<file path="src/rtl/ir_receiver_sm.sv">
// ir_receiver_sm: decodes the car-control IR packet into a 4-bit direction command.
// Optional build macro IR_RX_ENVELOPE_EN: derive the envelope from a raw carrier-modulated input.
`default_nettype none

module ir_receiver_sm #(
  parameter int CLKS_PER_PULSE = 2778,
  parameter int ENV_HOLD_CLKS  = 5556,
  parameter int START_MIN      = 160,
  parameter int START_MAX      = 220,
  parameter int CARSEL_MIN     = 35,
  parameter int CARSEL_MAX     = 60,
  parameter int DEASSERT_MIN   = 12,
  parameter int ASSERT_MIN     = 35,
  parameter int ASSERT_MAX     = 60,
  parameter int GAP_MIN        = 15,
  parameter int GAP_MAX        = 40
) (
  input  logic       CLK,
  input  logic       RESETN,
  input  logic       IR_IN,
  output logic [3:0] COMMAND,
  output logic       PACKET_VALID,
  output logic       PACKET_ERROR
);

  // One counter width serves both the carrier prescaler and the envelope hold counter.
  localparam int CNT_MAX = (CLKS_PER_PULSE > ENV_HOLD_CLKS) ? CLKS_PER_PULSE : ENV_HOLD_CLKS;
  localparam int CNT_W   = $clog2(CNT_MAX + 1);

  localparam logic [CNT_W-1:0] PRE_LAST  = CNT_W'(CLKS_PER_PULSE - 1);
  localparam logic [7:0]       START_LO  = 8'(START_MIN);
  localparam logic [7:0]       START_HI  = 8'(START_MAX);
  localparam logic [7:0]       CARSEL_LO = 8'(CARSEL_MIN);
  localparam logic [7:0]       CARSEL_HI = 8'(CARSEL_MAX);
  localparam logic [7:0]       ZERO_LO   = 8'(DEASSERT_MIN);
  localparam logic [7:0]       ZERO_HI   = 8'(ASSERT_MIN - 1);
  localparam logic [7:0]       ONE_LO    = 8'(ASSERT_MIN);
  localparam logic [7:0]       ONE_HI    = 8'(ASSERT_MAX);
  localparam logic [7:0]       GAP_LO    = 8'(GAP_MIN);
  localparam logic [7:0]       GAP_HI    = 8'(GAP_MAX);

  typedef enum logic [1:0] {
    S_IDLE        = 2'd0,
    S_WAIT_CARSEL = 2'd1,
    S_WAIT_DIR    = 2'd2,
    S_DONE        = 2'd3
  } state_t;

  function automatic logic in_range(input logic [7:0] v, input logic [7:0] lo, input logic [7:0] hi);
    return (v >= lo) && (v <= hi);
  endfunction

  logic             sync1, sync2;
  logic             env, env_d;
  logic             env_rise, env_fall;
  logic [CNT_W-1:0] pre_cnt;
  logic [7:0]       len_cnt;
  state_t           state, state_n;
  logic [1:0]       idx, idx_n;
  logic [3:0]       shadow, shadow_n;
  logic             err;
  logic             is_start, is_carsel, is_zero, is_one;

  always_ff @(posedge CLK or negedge RESETN) begin
    if (!RESETN) begin
      sync1 <= 1'b0;
      sync2 <= 1'b0;
    end else begin
      sync1 <= IR_IN;
      sync2 <= sync1;
    end
  end

`ifdef IR_RX_ENVELOPE_EN
  localparam logic [CNT_W-1:0] HOLD_LAST = CNT_W'(ENV_HOLD_CLKS - 1);

  logic             sync_d;
  logic             env_r;
  logic [CNT_W-1:0] hold_cnt;

  // Each carrier rising edge restarts the hold window; silence for the full window ends the burst.
  always_ff @(posedge CLK or negedge RESETN) begin
    if (!RESETN) begin
      sync_d   <= 1'b0;
      env_r    <= 1'b0;
      hold_cnt <= '0;
    end else begin
      sync_d <= sync2;
      if (sync2 && !sync_d) begin
        env_r    <= 1'b1;
        hold_cnt <= '0;
      end else if (env_r) begin
        if (hold_cnt == HOLD_LAST) begin
          env_r <= 1'b0;
        end else begin
          hold_cnt <= hold_cnt + 1'b1;
        end
      end
    end
  end

  assign env = env_r;
`else
  assign env = sync2;
`endif

  assign env_rise = env && !env_d;
  assign env_fall = !env && env_d;

  // An edge clears the measurement; a tick landing on the same clock is dropped.
  always_ff @(posedge CLK or negedge RESETN) begin
    if (!RESETN) begin
      env_d   <= 1'b0;
      pre_cnt <= '0;
      len_cnt <= '0;
    end else begin
      env_d <= env;
      if (env_rise || env_fall) begin
        pre_cnt <= '0;
        len_cnt <= '0;
      end else if (pre_cnt == PRE_LAST) begin
        pre_cnt <= '0;
        if (len_cnt != 8'hFF) begin
          len_cnt <= len_cnt + 8'd1;
        end
      end else begin
        pre_cnt <= pre_cnt + 1'b1;
      end
    end
  end

  assign is_start  = in_range(len_cnt, START_LO, START_HI);
  assign is_carsel = in_range(len_cnt, CARSEL_LO, CARSEL_HI);
  assign is_zero   = in_range(len_cnt, ZERO_LO, ZERO_HI);
  assign is_one    = in_range(len_cnt, ONE_LO, ONE_HI);

  always_comb begin
    state_n  = state;
    idx_n    = idx;
    shadow_n = shadow;
    err      = 1'b0;
    unique case (state)
      S_IDLE: begin
        if (env_fall && is_start) begin
          state_n = S_WAIT_CARSEL;
        end
      end
      S_WAIT_CARSEL: begin
        if (env_fall) begin
          if (is_carsel) begin
            state_n  = S_WAIT_DIR;
            idx_n    = 2'd0;
            shadow_n = 4'd0;
          end else begin
            err = 1'b1;
          end
        end else if (env_rise) begin
          err = (len_cnt < GAP_LO);
        end else if (!env && (len_cnt > GAP_HI)) begin
          err = 1'b1;
        end
      end
      S_WAIT_DIR: begin
        if (env_fall) begin
          if (is_zero || is_one) begin
            shadow_n[2'd3 - idx] = is_one;
            idx_n                = idx + 2'd1;
            if (idx == 2'd3) begin
              state_n = S_DONE;
            end
          end else begin
            err = 1'b1;
          end
        end else if (env_rise) begin
          err = (len_cnt < GAP_LO);
        end else if (!env && (len_cnt > GAP_HI)) begin
          err = 1'b1;
        end
      end
      S_DONE: begin
        state_n = S_IDLE;
      end
      default: begin
        state_n = S_IDLE;
      end
    endcase

    // A Start-length burst that breaks a packet is treated as the start of the next one.
    if (err) begin
      state_n  = (env_fall && is_start) ? S_WAIT_CARSEL : S_IDLE;
      shadow_n = 4'd0;
    end
  end

  always_ff @(posedge CLK or negedge RESETN) begin
    if (!RESETN) begin
      state        <= S_IDLE;
      idx          <= 2'd0;
      shadow       <= 4'd0;
      COMMAND      <= 4'd0;
      PACKET_VALID <= 1'b0;
      PACKET_ERROR <= 1'b0;
    end else begin
      state        <= state_n;
      idx          <= idx_n;
      shadow       <= shadow_n;
      PACKET_ERROR <= err;
      PACKET_VALID <= (state == S_DONE);
      if (state == S_DONE) begin
        COMMAND <= shadow;
      end
    end
  end

endmodule

`default_nettype wire

</file>
<file path="config.mk">
export PLATFORM = ihp-sg13g2
export DESIGN_NAME = ir_receiver_sm
export DESIGN_NICKNAME = d
export VERILOG_FILES = /design/src/rtl/ir_receiver_sm.sv
export SDC_FILE = /design/constraint.sdc
export NUM_CORES = 1
export LEC_CHECK = 0
export ABC_AREA = 0
export BUFFER_PORTS_ARGS = -buffer_cell sg13g2_buf_4
export CAP_MARGIN = 40
export CORE_MARGIN = 22
export CORE_UTILIZATION = 27
export DETAILED_ROUTE_END_ITERATION = 6
export GPL_TIMING_DRIVEN = 1
export PLACE_DENSITY = 0.5
export SYNTH_ARGS = -nofsm -noshare
export SYNTH_HDL_FRONTEND = slang
export SYNTH_SLANG_ARGS = --single-unit
</file>
<file path="constraint.sdc">
create_clock -name CLK -period 2.2 [get_ports CLK]
set_input_delay 0 -clock CLK [delete_from_list [all_inputs] [get_ports CLK]]
set_output_delay 0 -clock CLK [all_outputs]
set_load 0.1 [all_outputs]
</file>
======== After elaboration in Yosys (flattened, before gate mapping) ========
Index checks and enable logic that the tools add are counted.
word-level totals
  bits in registers ....................... 38
  bits in latches ......................... 0
  RAM bits ................................ 0
  bits in read-only memories .............. 0
  bits of input ports ..................... 3
  memories kept ........................... 0
operators by class
  $add $sub $neg .......................... 4
  multipliers ............................. 0
  divide/modulo/power cells ............... 0
  magnitude comparators ................... 10
  eq/ne operators ......................... 16
  shift-type cells ........................ 0
  multiplexer cells ....................... 35
  bitwise operators ....................... 0
  reduce and logical (&&, ||, !) cells .... 21
operator list
  cell                     number
  $mux W13                 2
  $mux W8                  3
  $mux W2                  11
  $mux W4                  5
  $ne A3 B3 Y1 const B     6
  $le A8 B6 Y1 const B     2
  $add A13 B1 Y13 const B  1
  $eq A13 B12 Y1 const B   1
  $reduce_and A5 Y1        2
  $add A8 B1 Y8 const B    1
  $ge A8 B4 Y1 const B     1
  $ge A8 B6 Y1 const B     1
  $ge A8 B8 Y1 const B     1
  $gt A8 B6 Y1 const B     1
  $le A8 B8 Y1 const B     1
  $logic_and A1 B1 Y1      8
  $lt A8 B4 Y1 const B     1
  $mux W1                  8
  $ne A2 B2 Y1 const B     4
  $ne A8 B8 Y1 const B     1
  $pmux W2 S4              1
  $pmux W4 S2              1
  $eq A2 B2 Y1 const B     3
  $reduce_and A6 Y1        1
  other kinds (15)         19

======== Longest topological paths before layout ========
Gate-level depths: netlist (run 1).
  depth after elaboration ................. 10
  depth in mapped cells ................... 7

======== Least setup slack after synthesis (run 1) ========
No wires, ideal clock.
  path type ............................... register -> register
  start ................................... register pre_cnt[0]
  end ..................................... register pre_cnt[12]
  library setup time ...................... 0.122 ns
  data arrival time ....................... 0.979 ns
  data required time ...................... 2.078 ns
  setup slack ............................. 1.098 ns
  cell stages (with the launch flop) ...... 7
  buffers on the path ..................... 0
  cell sequence ........................... dfrbpq_1 nand3_1 nor3_2 and4_1 nand3_1 xnor2_1 nor2_1
on the way
  longest elaborated chain between the ends .. 3
  elaborated cells on any way between the ends .. 4
ends and longest elaborated chain
  element                                                   RTL line  RTL
  from (decl)                                               56        logic [CNT_W-1:0] pre_cnt;
  from (signal assigned)                                    127       pre_cnt <= pre_cnt + 1'b1;
  $add A13 B1 Y13 / $eq A13 B12 Y1 (equally long branches)  127, 121
  $mux W13 *                                                121       end else if (pre_cnt == PRE_LAST) begin
  $mux W13 *                                                118       if (env_rise || env_fall) begin
Mark *: on every way between the ends. The rest lies on a longest branch, timed or not.
A chain may end at the register's enable or synchronous reset.

======== Final worst setup path (run 1) ========
  start ................................... register len_cnt[2]
  end ..................................... register shadow[2]
on the way
  longest elaborated chain between the ends .. 8
  elaborated cells on any way between the ends .. 28
ends and longest elaborated chain
  element                                                                     RTL line       RTL
  from (decl)                                                                 57             logic [7:0] len_cnt;
  from (signal assigned)                                                      124            len_cnt <= len_cnt + 8'd1;
  $gt A8 B6 Y1, or another cell as far along                                  159, 176
  $logic_and A1 B1 Y1, on equally long branches                               159, 176, 50
  $mux W1 / $logic_or A1 B1 Y1 (equally long branches)                        159, 176, 165
  $mux W1, on equally long branches                                           174, 165
  $mux W1, on equally long branches                                           164, 149
  $pmux W1 S2                                                                 142            unique case (state)
  $ne A3 B3 Y1 (no source line) / $reduce_bool A3 Y1 (equally long branches)  --
  $reduce_and A5 Y1 (no source line)                                          --
  to (signal assigned)                                                        206            shadow <= shadow_n;
  to (decl)                                                                   60             logic [3:0] shadow, shadow_n;
Parallel ways exist; a longest one is shown, timed or not. The select of a mux whose other input is x is not followed.

==> flow_summary.json, run 1 <==
{
  "synth.area.top_cells": "dfrbpq_1, nor2_1, xor2_1",
  "cts_root_buffer": "buf_4",
  "metal2_usage": 0.07164,
  "ys_seq_area_frac": 0.5349,
  "cts.htree.levels": 3,
  "drc": 0,
  "antenna_found_initial": 0,
  "wl_metal3_um": 2533,
  "grt.busiest_layer": "Metal2",
  "ys.warnings.count": 1,
  "synth_nets": 207,
  "synth_cell_types": 25,
  "worstSkewPairLatency_ns": 0.23,
  "drive_gt1_frac": 0.08658,
  "ys_ff_latch": 38,
  "fin_skew_ns": 0.004542,
  "fin_nets": 234,
  "fmax_mhz": 742.1,
  "period_needed_ns": 1.348,
  "cellPowerDensity_mw_per_mm2": 341.9,
  "area_delta_synth_final_pct": 9.124,
  "io_pins": 9,
  "startpoint_type": "register",
  "cp_max_fo": 6,
  "cts.sinks": 38,
  "post_cts_resized": 0,
  "rows": 29,
  "grt_pass1_vias": 1521,
  "drt_iter0_drc": 54,
  "drv_cap": 0,
  "reg2regPathDepth": 7,
  "tritoncts": "built",
  "fin_tns_setup_ns": 0,
  "wl_um": 5157,
  "hold_viol": 0,
  "overflow": 0,
  "dieArea_mm2": 0.02482,
  "syn_avg_cell_area_um2": 17.06,
  "relSlewSlack": 0.8979,
  "synth_top_area_cell": "dfrbpq_1",
  "rsz0062_at_grt": "false",
  "cp.arrival_ns": 1.45,
  "port_buffers": 8,
  "n_tap_cell": 0,
  "dr_wl_metal4_um": 63,
  "grt_pass1_wl_um": 8416,
  "die_w_um": 157.5,
  "fin_area_mm2": 0.003798,
  "numCtsBuffers": 9,
  "wl_metal2_um": 2561,
  "placed_area_mm2": 0.003623,
  "grtUsagemetal3": 0.05626,
  "diodes": 0,
  "via_per_inst": 6.273,
  "die_h_um": 157.5,
  "grt_max_degree": 9,
  "cp-end-kind": "register",
  "final.period_utilization": 0.6125,
  "ir_drop_mv": 3.100,
  "setup_viol": 0,
  "whs_path_depth": 0,
  "drv_fanout": 0,
  "gp_congestion": 0.4593,
  "postSynthCellCount": 204,
  "crit_type": "register to register",
  "synth_top_area_frac": 0.5349,
  "wl_per_cell_um": 22.32,
  "finalPower_mw": 1.298,
  "holdCritPathClass": "register to register",
  "clk_pin_slew_ns": 0.04,
  "ant_nets": 0,
  "grt_use_total": 0.03157,
  "p_leak_nw": 550.6,
  "vias": 1449,
  "worstPathRequired_ns": 2.30,
  "slew_violations": 0,
  "status": "finished, final reports clean",
  "dp_hpwl_um": 3864,
  "metal4_usage": 0,
  "clockBufferDepth": 2,
  "core-area_mm2": 0.01242,
  "synth_area_mm2": 0.003480,
  "worst_pin_slew_ns": 0.2560,
  "first_pass_iters": 4,
  "start_util": 0.2802
}
## registers in the layout (all words and copies together) (netlist names)
register      flops
env_d             1
pre_cnt          13
len_cnt           8
PACKET_VALID      1
env               1
idx               2
COMMAND           4
sync1             1
shadow            4
PACKET_ERROR      1
state             2
## path summary, 6_finish.rpt
kind,startpoint,endpoint,slack (ns)
max,len_cnt[2],shadow[2],0.85
min,sync1,env,0.19
max reg2reg,len_cnt[2],shadow[2],0.85
min reg2reg,sync1,env,0.19
max in group asynchronous,RESETN,pre_cnt[1],1.40
min in group asynchronous,RESETN,len_cnt[0],0.34
## critical path, cell delays in order (launching register included)
cell,delay [ns]
dfrbpq_1,0.22
buf_1,0.15
nand4_1,0.16
and4_1,0.14
nor4_1,0.25
or2_1,0.18
a21oi_1,0.08
o21ai_1,0.04
## placed cells by master, fill, tap and decap left out, drive strengths merged, types with 2 or more instances in the layout
cell         instances
nand3                5
or2                  5
mux2                 6
inv                  9
nor2b                4
nand2b               9
nor2                36
dlygate4sd3          2
nand2               20
nor3                11
a21oi               13
and4                 3
xor2                11
o21ai                9
nand4                6
nor4                 5
xnor2                9
buf                 26
dfrbpq              38
## kinds of logic (layout without fill, tap and decap cells)
kind of cell           count (synthesis)  in the layout  synth area share
flip-flops                            38             38            0.5349
buffers and inverters                 10             37           0.02190
AND/OR/NAND/NOR                      106            106            0.2643
multiplexers                           6              6           0.03128
XOR/XNOR                              20             20           0.08342
AO/OA/AOI/OAI                         24             24           0.06412
## layout make-up
class                   count  area (um^2)
flip-flops and latches     38         1862
clock buffers               9        130.6
inverters                   7        38.10
repair buffers             19        214.1
fillers                   829         8620
clock inverters             2        10.89
multi-input cells         156         1542
## cells in the mapped netlist (all sizes together)
| master | n |
|---|---|
| a21o | 1 |
| a21oi | 13 |
| a22oi | 1 |
| and2 | 1 |
| and3 | 1 |
| and4 | 3 |
| buf | 3 |
| dfrbpq | 38 |
| inv | 7 |
| mux2 | 6 |
| nand2 | 20 |
| nand2b | 9 |
| nand3 | 5 |
| nand4 | 6 |
| nor2 | 36 |
| nor2b | 4 |
| nor3 | 11 |
| nor4 | 5 |
| o21ai | 9 |
| or2 | 5 |
| xnor2 | 9 |
| xor2 | 11 |
## what timing repair did
item                       4_1_cts  5_1_grt
setup buffers                    0        0
hold buffers                     2        0
setup endpoints to repair        0        0
hold endpoints to repair         4        0
## layer usage
layer,vias to the layer above,part of all wire
Metal5,-,0
Metal4,0,0.012
Metal3,21,0.49
Metal2,650,0.50
Metal1,778,-
## where the power goes
group / switching [mW] / internal [mW] / total (mW)
combinational: 0.0225 / 0.0153 / 0.0378
clock: 0.154 / 0.152 / 0.307
sequential: 0.00903 / 0.944 / 0.953
## stage by stage
stage | hold slack, ns | setup slack, ns | utilization | cells
5_1_grt | 0.1844 | 0.7567 | 0.3058 | 231
4_1_cts | 0.1861 | 0.8514 | 0.3058 | 231
3_3_place_gp | 0.09262 | 0.8715 | 0.2918 | 218
3_5_place_dp | 0.09303 | 0.8693 | 0.2918 | 218
6_report | 0.1890 | 0.8524 | 0.3058 | 231
2_1_floorplan | 0.03223 | 1.098 | - | 204
No activity file was read; power rests on OpenSTA's default activity.
==> run 2, diff against run 1 <==
--- a/config.mk
+++ b/config.mk
@@ -12,7 +12,7 @@
 export CORE_UTILIZATION = 27
 export DETAILED_ROUTE_END_ITERATION = 6
 export GPL_TIMING_DRIVEN = 1
-export PLACE_DENSITY = 0.5
+export PLACE_DENSITY = 0.52
 export SYNTH_ARGS = -nofsm -noshare
 export SYNTH_HDL_FRONTEND = slang
 export SYNTH_SLANG_ARGS = --single-unit
==> constraint.sdc (replaced) <==
create_clock -name CLK -period 1.2 [get_ports CLK]
set_input_delay 0 -clock CLK [delete_from_list [all_inputs] [get_ports CLK]]
set_output_delay 0 -clock CLK [all_outputs]
set_load 0.1 [all_outputs]
==> flow_summary.json, run 2 (synthesized netlist as in run 1, its figures left out) <==
{
  "tritoncts": "built",
  "startpoint_type": "register",
  "port_buffers": 8,
  "final.period_utilization": 0.9713,
  "fin_nets": 269,
  "top_register": "pre_cnt",
  "dpl.cell_count": 249,
  "finish.utilization": 0.3388,
  "antenna_found_initial": 0,
  "multi_input_area_mm2": 0.001646,
  "drc": 0,
  "dr_wl_metal4_um": 54,
  "drv_fanout": 0,
  "wl_per_cell_um": 20.45,
  "die_h_um": 157.5,
  "rsz0062_at_grt": "true",
  "wl_metal3_um": 2467,
  "die_w_um": 157.5,
  "top_regs": "pre_cnt x13, len_cnt x8",
  "worst_pin_slew_ns": 0.2293,
  "start_util": 0.2802,
  "p_leak_nw": 529.2,
  "grt_pass1_vias": 1637,
  "diodes": 0,
  "register_area_mm2": 0.001872,
  "cellPowerDensity_mw_per_mm2": 569.2,
  "ant_nets": 0,
  "largest_register_ffs": 13,
  "clk_pin_slew_ns": 0.04,
  "clockBufferDepth": 2,
  "fin_cells": 266,
  "drt_iter0_drc": 44,
  "core-area_mm2": 0.01242,
  "cts.sinks": 38,
  "fill_cells": 811,
  "most-common-layout-cells": "nor2_1, buf_1, dfrbpq_1",
  "wl_um": 5440,
  "dieArea_mm2": 0.02482,
  "cp.arrival_ns": 1.27,
  "grt_use_total": 0.03317,
  "rows": 29,
  "vias": 1564,
  "cts_root_buffer": "buf_4",
  "grt_pass1_wl_um": 9079,
  "wl_metal2_um": 2918,
  "dp_hpwl_um": 3963,
  "hold_viol": 0,
  "postLayoutSetupSlackWorst_ns": 0.03444,
  "period_needed_ns": 1.166,
  "worstSkewPairLatency_ns": 0.23,
  "cp-end-kind": "register",
  "grt_max_degree": 9,
  "setup_viol": 0,
  "via_per_inst": 5.880,
  "pre_cts_ws_ns": 0.02571,
  "cp_max_fo": 6,
  "holdCritPathClass": "register to register",
  "crit_type": "register to register",
  "drive_gt1_frac": 0.1917,
  "overflow": 0,
  "drv_cap": 0,
  "slew_violations": 0,
  "worstPathRequired_ns": 1.31,
  "numCtsBuffers": 9,
  "gp_congestion": 0.4593,
  "fin_skew_ns": 0.006089,
  "n_tap_cell": 0,
  "finalPower_mw": 2.395,
  "relSlewSlack": 0.9086,
  "area_delta_synth_final_pct": 20.91,
  "first_pass_iters": 4,
  "fmax_mhz": 858.0,
  "ir_drop_mv": 3.463,
  "io_pins": 9,
  "cts.htree.levels": 3,
  "status": "finished, final reports clean"
}
-- run 2: cell types whose count changed in the layout (fill, tap and decap cells not counted), sizes merged --
| cell | change |
|---|---|
| buf | +35 |
-- run 2: through the flow --
step                      cell area (um^2)  setup TNS [ns]  hold WS [ns]
after floorplan                       3480               0       0.03223
after global placement                3866               0       0.09254
after detailed placement              3866               0       0.09376
after CTS                             4050               0        0.1966
after global routing                  4208         -0.3402        0.1976
final                                 4208               0        0.1970
-- run 2: layout make-up --
class                   count  area share
repair buffers             54      0.1212
clock inverters             2    0.002587
clock buffers               9     0.03105
flip-flops and latches     38      0.4450
inverters                   7    0.009056
multi-input cells         156      0.3911
-- run 2: final timing paths --
| kind | slack [ns] | from | depth (start not counted) | endpoint |
|---|---|---|---|---|
| max in group asynchronous | 0.46 | RESETN | 4 | shadow[1] |
| hold reg to reg | 0.20 | sync1 | 0 | env |
| min in group asynchronous | 0.36 | RESETN | 2 | pre_cnt[4] |
| hold / removal | 0.20 | sync1 | 0 | env |
| setup reg to reg | 0.03 | len_cnt[2] | 8 | len_cnt[2] |
| setup / recovery | 0.03 | len_cnt[2] | 8 | len_cnt[2] |
-- run 2: routing by layer --
| layer | part of all wire | global-route usage |
|---|---|---|
| Metal4 | 0.0099 | 0 |
| Metal2 | 0.54 | 0.08091 |
| Metal3 | 0.45 | 0.05482 |
| Metal5 | 0 | 0 |
-- run 2: critical path: stages (launching register included) --
cell	delay, ns
dfrbpq_1	0.23
buf_8	0.10
nand4_1	0.19
nor3_2	0.17
nor4_2	0.06
buf_2	0.10
buf_1	0.07
xnor2_1	0.08
nor2_1	0.05
-- run 2: repair_timing --
action                     in CTS  in global routing
hold buffers                    2                  0
resized for setup               0                 27
hold endpoints to repair        6                  0
setup buffers                   1                  3
pin swaps                       1                  8
setup endpoints to repair       1                 22
-- run 2: power breakdown --
part | total [mW] | switching [mW] | internal (mW)
Clock | 0.563 | 0.283 | 0.279
Combinational | 0.0881 | 0.0514 | 0.0367
Sequential | 1.74 | 0.0111 | 1.73
==> run 3, diff against run 2 <==
--- a/config.mk
+++ b/config.mk
@@ -8,11 +8,13 @@
 export ABC_AREA = 0
 export BUFFER_PORTS_ARGS = -buffer_cell sg13g2_buf_4
 export CAP_MARGIN = 40
+export CELL_PAD_IN_SITES_DETAIL_PLACEMENT = 2
+export CELL_PAD_IN_SITES_GLOBAL_PLACEMENT = 2
 export CORE_MARGIN = 22
 export CORE_UTILIZATION = 27
 export DETAILED_ROUTE_END_ITERATION = 6
 export GPL_TIMING_DRIVEN = 1
-export PLACE_DENSITY = 0.52
+export PLACE_DENSITY = 0.66
 export SYNTH_ARGS = -nofsm -noshare
 export SYNTH_HDL_FRONTEND = slang
 export SYNTH_SLANG_ARGS = --single-unit
==> flow_summary.json, run 3 (synthesized netlist as in run 1, its figures left out) <==
{
  "holdCritPathClass": "register to register",
  "r2r_start": "len_cnt[2]",
  "grt_use_total": 0.03920,
  "grt_pass1_wl_um": 10680,
  "vias": 1607,
  "cts_root_buffer": "buf_4",
  "hold_start": "sync1",
  "overflow": 0,
  "fin_nets": 283,
  "internal_power_mw": 2.053,
  "worstPathRequired_ns": 1.31,
  "status": "finished, final reports clean",
  "p_sw_uw": 370.2,
  "fin_skew_ns": 0.007207,
  "fin_area_mm2": 0.004282,
  "startpoint_type": "register",
  "worstSkewPairLatency_ns": 0.23,
  "core-area_mm2": 0.01242,
  "die_h_um": 157.5,
  "path_buf_inv": 4,
  "whs_path_depth": 0,
  "placed_area_mm2": 0.003903,
  "dp_hpwl_um": 4987,
  "ant_nets": 0,
  "crit_family": "buffers and inverters",
  "cp.arrival_ns": 1.28,
  "cts.sinks": 38,
  "drive_gt1_frac": 0.1929,
  "max_stage_delay_ns": 0.22,
  "crit_chain": "buf_1 -> nand4_1 -> buf_2 -> nor3_2 -> buf_1 -> nor3_2 -> buf_1 -> xnor2_1 -> nor2_1",
  "clock_power_share": 0.241,
  "sequentialPowerShare": 0.719,
  "most-common-layout-cells": "buf_1, nor2_1, dfrbpq_1",
  "clk_pin_slew_ns": 0.05,
  "r2r_slack_ns": 0.02,
  "drv_fanout": 0,
  "relSlewSlack": 0.9005,
  "antenna_found_initial": 0,
  "fmax_mhz": 850.6,
  "fin_tns_setup_ns": 0,
  "multi_input_area_mm2": 0.001638,
  "via_per_inst": 5.739,
  "cp-end-kind": "register",
  "cp_max_fo": 6,
  "ir_drop_mv": 3.978,
  "final.period_utilization": 0.9797,
  "worst_pin_slew_ns": 0.2496,
  "hold_viol": 0,
  "top_register": "pre_cnt",
  "drv_cap": 0,
  "holdPathEnd": "env",
  "p_leak_nw": 517.8,
  "slew_violations": 0,
  "start_util": 0.2802,
  "final_common_cell": "buf_1",
  "wl_um": 6760,
  "setup_viol": 0,
  "area_delta_synth_final_pct": 23.04,
  "tritoncts": "built",
  "port_buffers": 8,
  "reg2regPathDepth": 9,
  "top_regs": "pre_cnt x13, len_cnt x8",
  "numCtsBuffers": 9,
  "r2r_end": "len_cnt[0]",
  "gp_congestion": 0.4593,
  "io_pins": 9,
  "wl_per_cell_um": 24.14,
  "dieArea_mm2": 0.02482,
  "cpMostUsedCell": "buf_1",
  "rsz0062_at_grt": "true",
  "rows": 29,
  "cellPowerDensity_mw_per_mm2": 566.0,
  "clockBufferDepth": 2,
  "drc": 0,
  "n_tap_cell": 0,
  "first_pass_iters": 4,
  "fill_cells": 862,
  "grt_pass1_vias": 1750,
  "die_w_um": 157.5,
  "swShare": 0.1527,
  "grt_max_degree": 9,
  "drt_iter0_drc": 48,
  "largest_register_ffs": 13,
  "cts.htree.levels": 3,
  "combPwrFrac": 0.040,
  "diodes": 0,
  "register_area_mm2": 0.001876,
  "crit_type": "register to register",
  "period_needed_ns": 1.176,
  "crit_path_top_delay_cell": "dfrbpq_2"
}
[run 3: changes by cell type in the layout (fill, tap and decap cells not counted), moves of 2 or more]
cell	before	now
buf_1	35	48
buf_2	6	10
buf_4	19	17
dfrbpq_1	32	30
dfrbpq_2	6	8
[run 3: worst reg2reg max path: stages, from the launching register on]
cell and delay (ns):
dfrbpq_2 0.22, buf_1 0.10, nand4_1 0.14, buf_2 0.13, nor3_2 0.11, buf_1 0.11
nor3_2 0.05, buf_1 0.07, xnor2_1 0.09, nor2_1 0.05
[run 3: layout make-up]
type                       instances  area share
timing repair buffer              68      0.1373
multi-input combinational        156      0.3826
clock buffer                       9     0.03051
sequential                        38      0.4381
inverter                           7    0.008898
clock inverter                     2    0.002542
[run 3: what timing repair did]
| action | in CTS | in global routing |
|---|---|---|
| gates resized for setup | 5 | 24 |
| setup buffers | 1 | 10 |
| gates cloned | 0 | 0 |
| endpoints found under the hold margin | 5 | 0 |
| hold buffers | 2 | 0 |
| pin swaps | 6 | 17 |
| endpoints found under the setup margin | 9 | 24 |
[run 3: how the worst max path moves through the flow]
stage,to,slack (ns),cells past startpoint,from
after floorplan,pre_cnt[12],0.1,6,pre_cnt[0]
after global placement,shadow[3],-0.01,6,len_cnt[2]
after detailed placement,len_cnt[1],-0.04,7,pre_cnt[0]
after CTS,len_cnt[3],-0.02,6,pre_cnt[7]
after global routing,len_cnt[2],-0.07,9,len_cnt[2]
final,len_cnt[0],0.02,9,len_cnt[2]
[run 3: power groups by stage]
stage	registers [mW]	logic [mW]	clock network [mW]
detailed placement	1.76	0.0898	0
CTS	1.74	0.0955	0.609
finish	1.74	0.0973	0.584
floorplan	1.76	0.0346	0
global placement	1.76	0.0884	0
global route	1.74	0.110	0.661
[run 3: per-stage QoR]
step / util / hold slack, ns / setup slack [ns] / cells / total power [mW]
final: 0.3448 / 0.1975 / 0.02436 / 280 / 2.424
after global routing: 0.3448 / 0.2004 / -0.07069 / 280 / 2.513
after CTS: 0.3305 / 0.1999 / -0.01963 / 270 / 2.444
after detailed placement: 0.3143 / 0.09235 / -0.04350 / 256 / 1.851
after global placement: 0.3143 / 0.09207 / -0.009618 / 256 / 1.848
after floorplan: - / 0.03223 / 0.09846 / 204 / 1.799
[run 3: layer usage]
metal   track usage  wire length (um)  vias to the layer above
Metal4            0                27                        2
Metal1            -                 -                      879
Metal2      0.09887              3856                      721
Metal5            0                20                        -
Metal3      0.06230              2856                        5
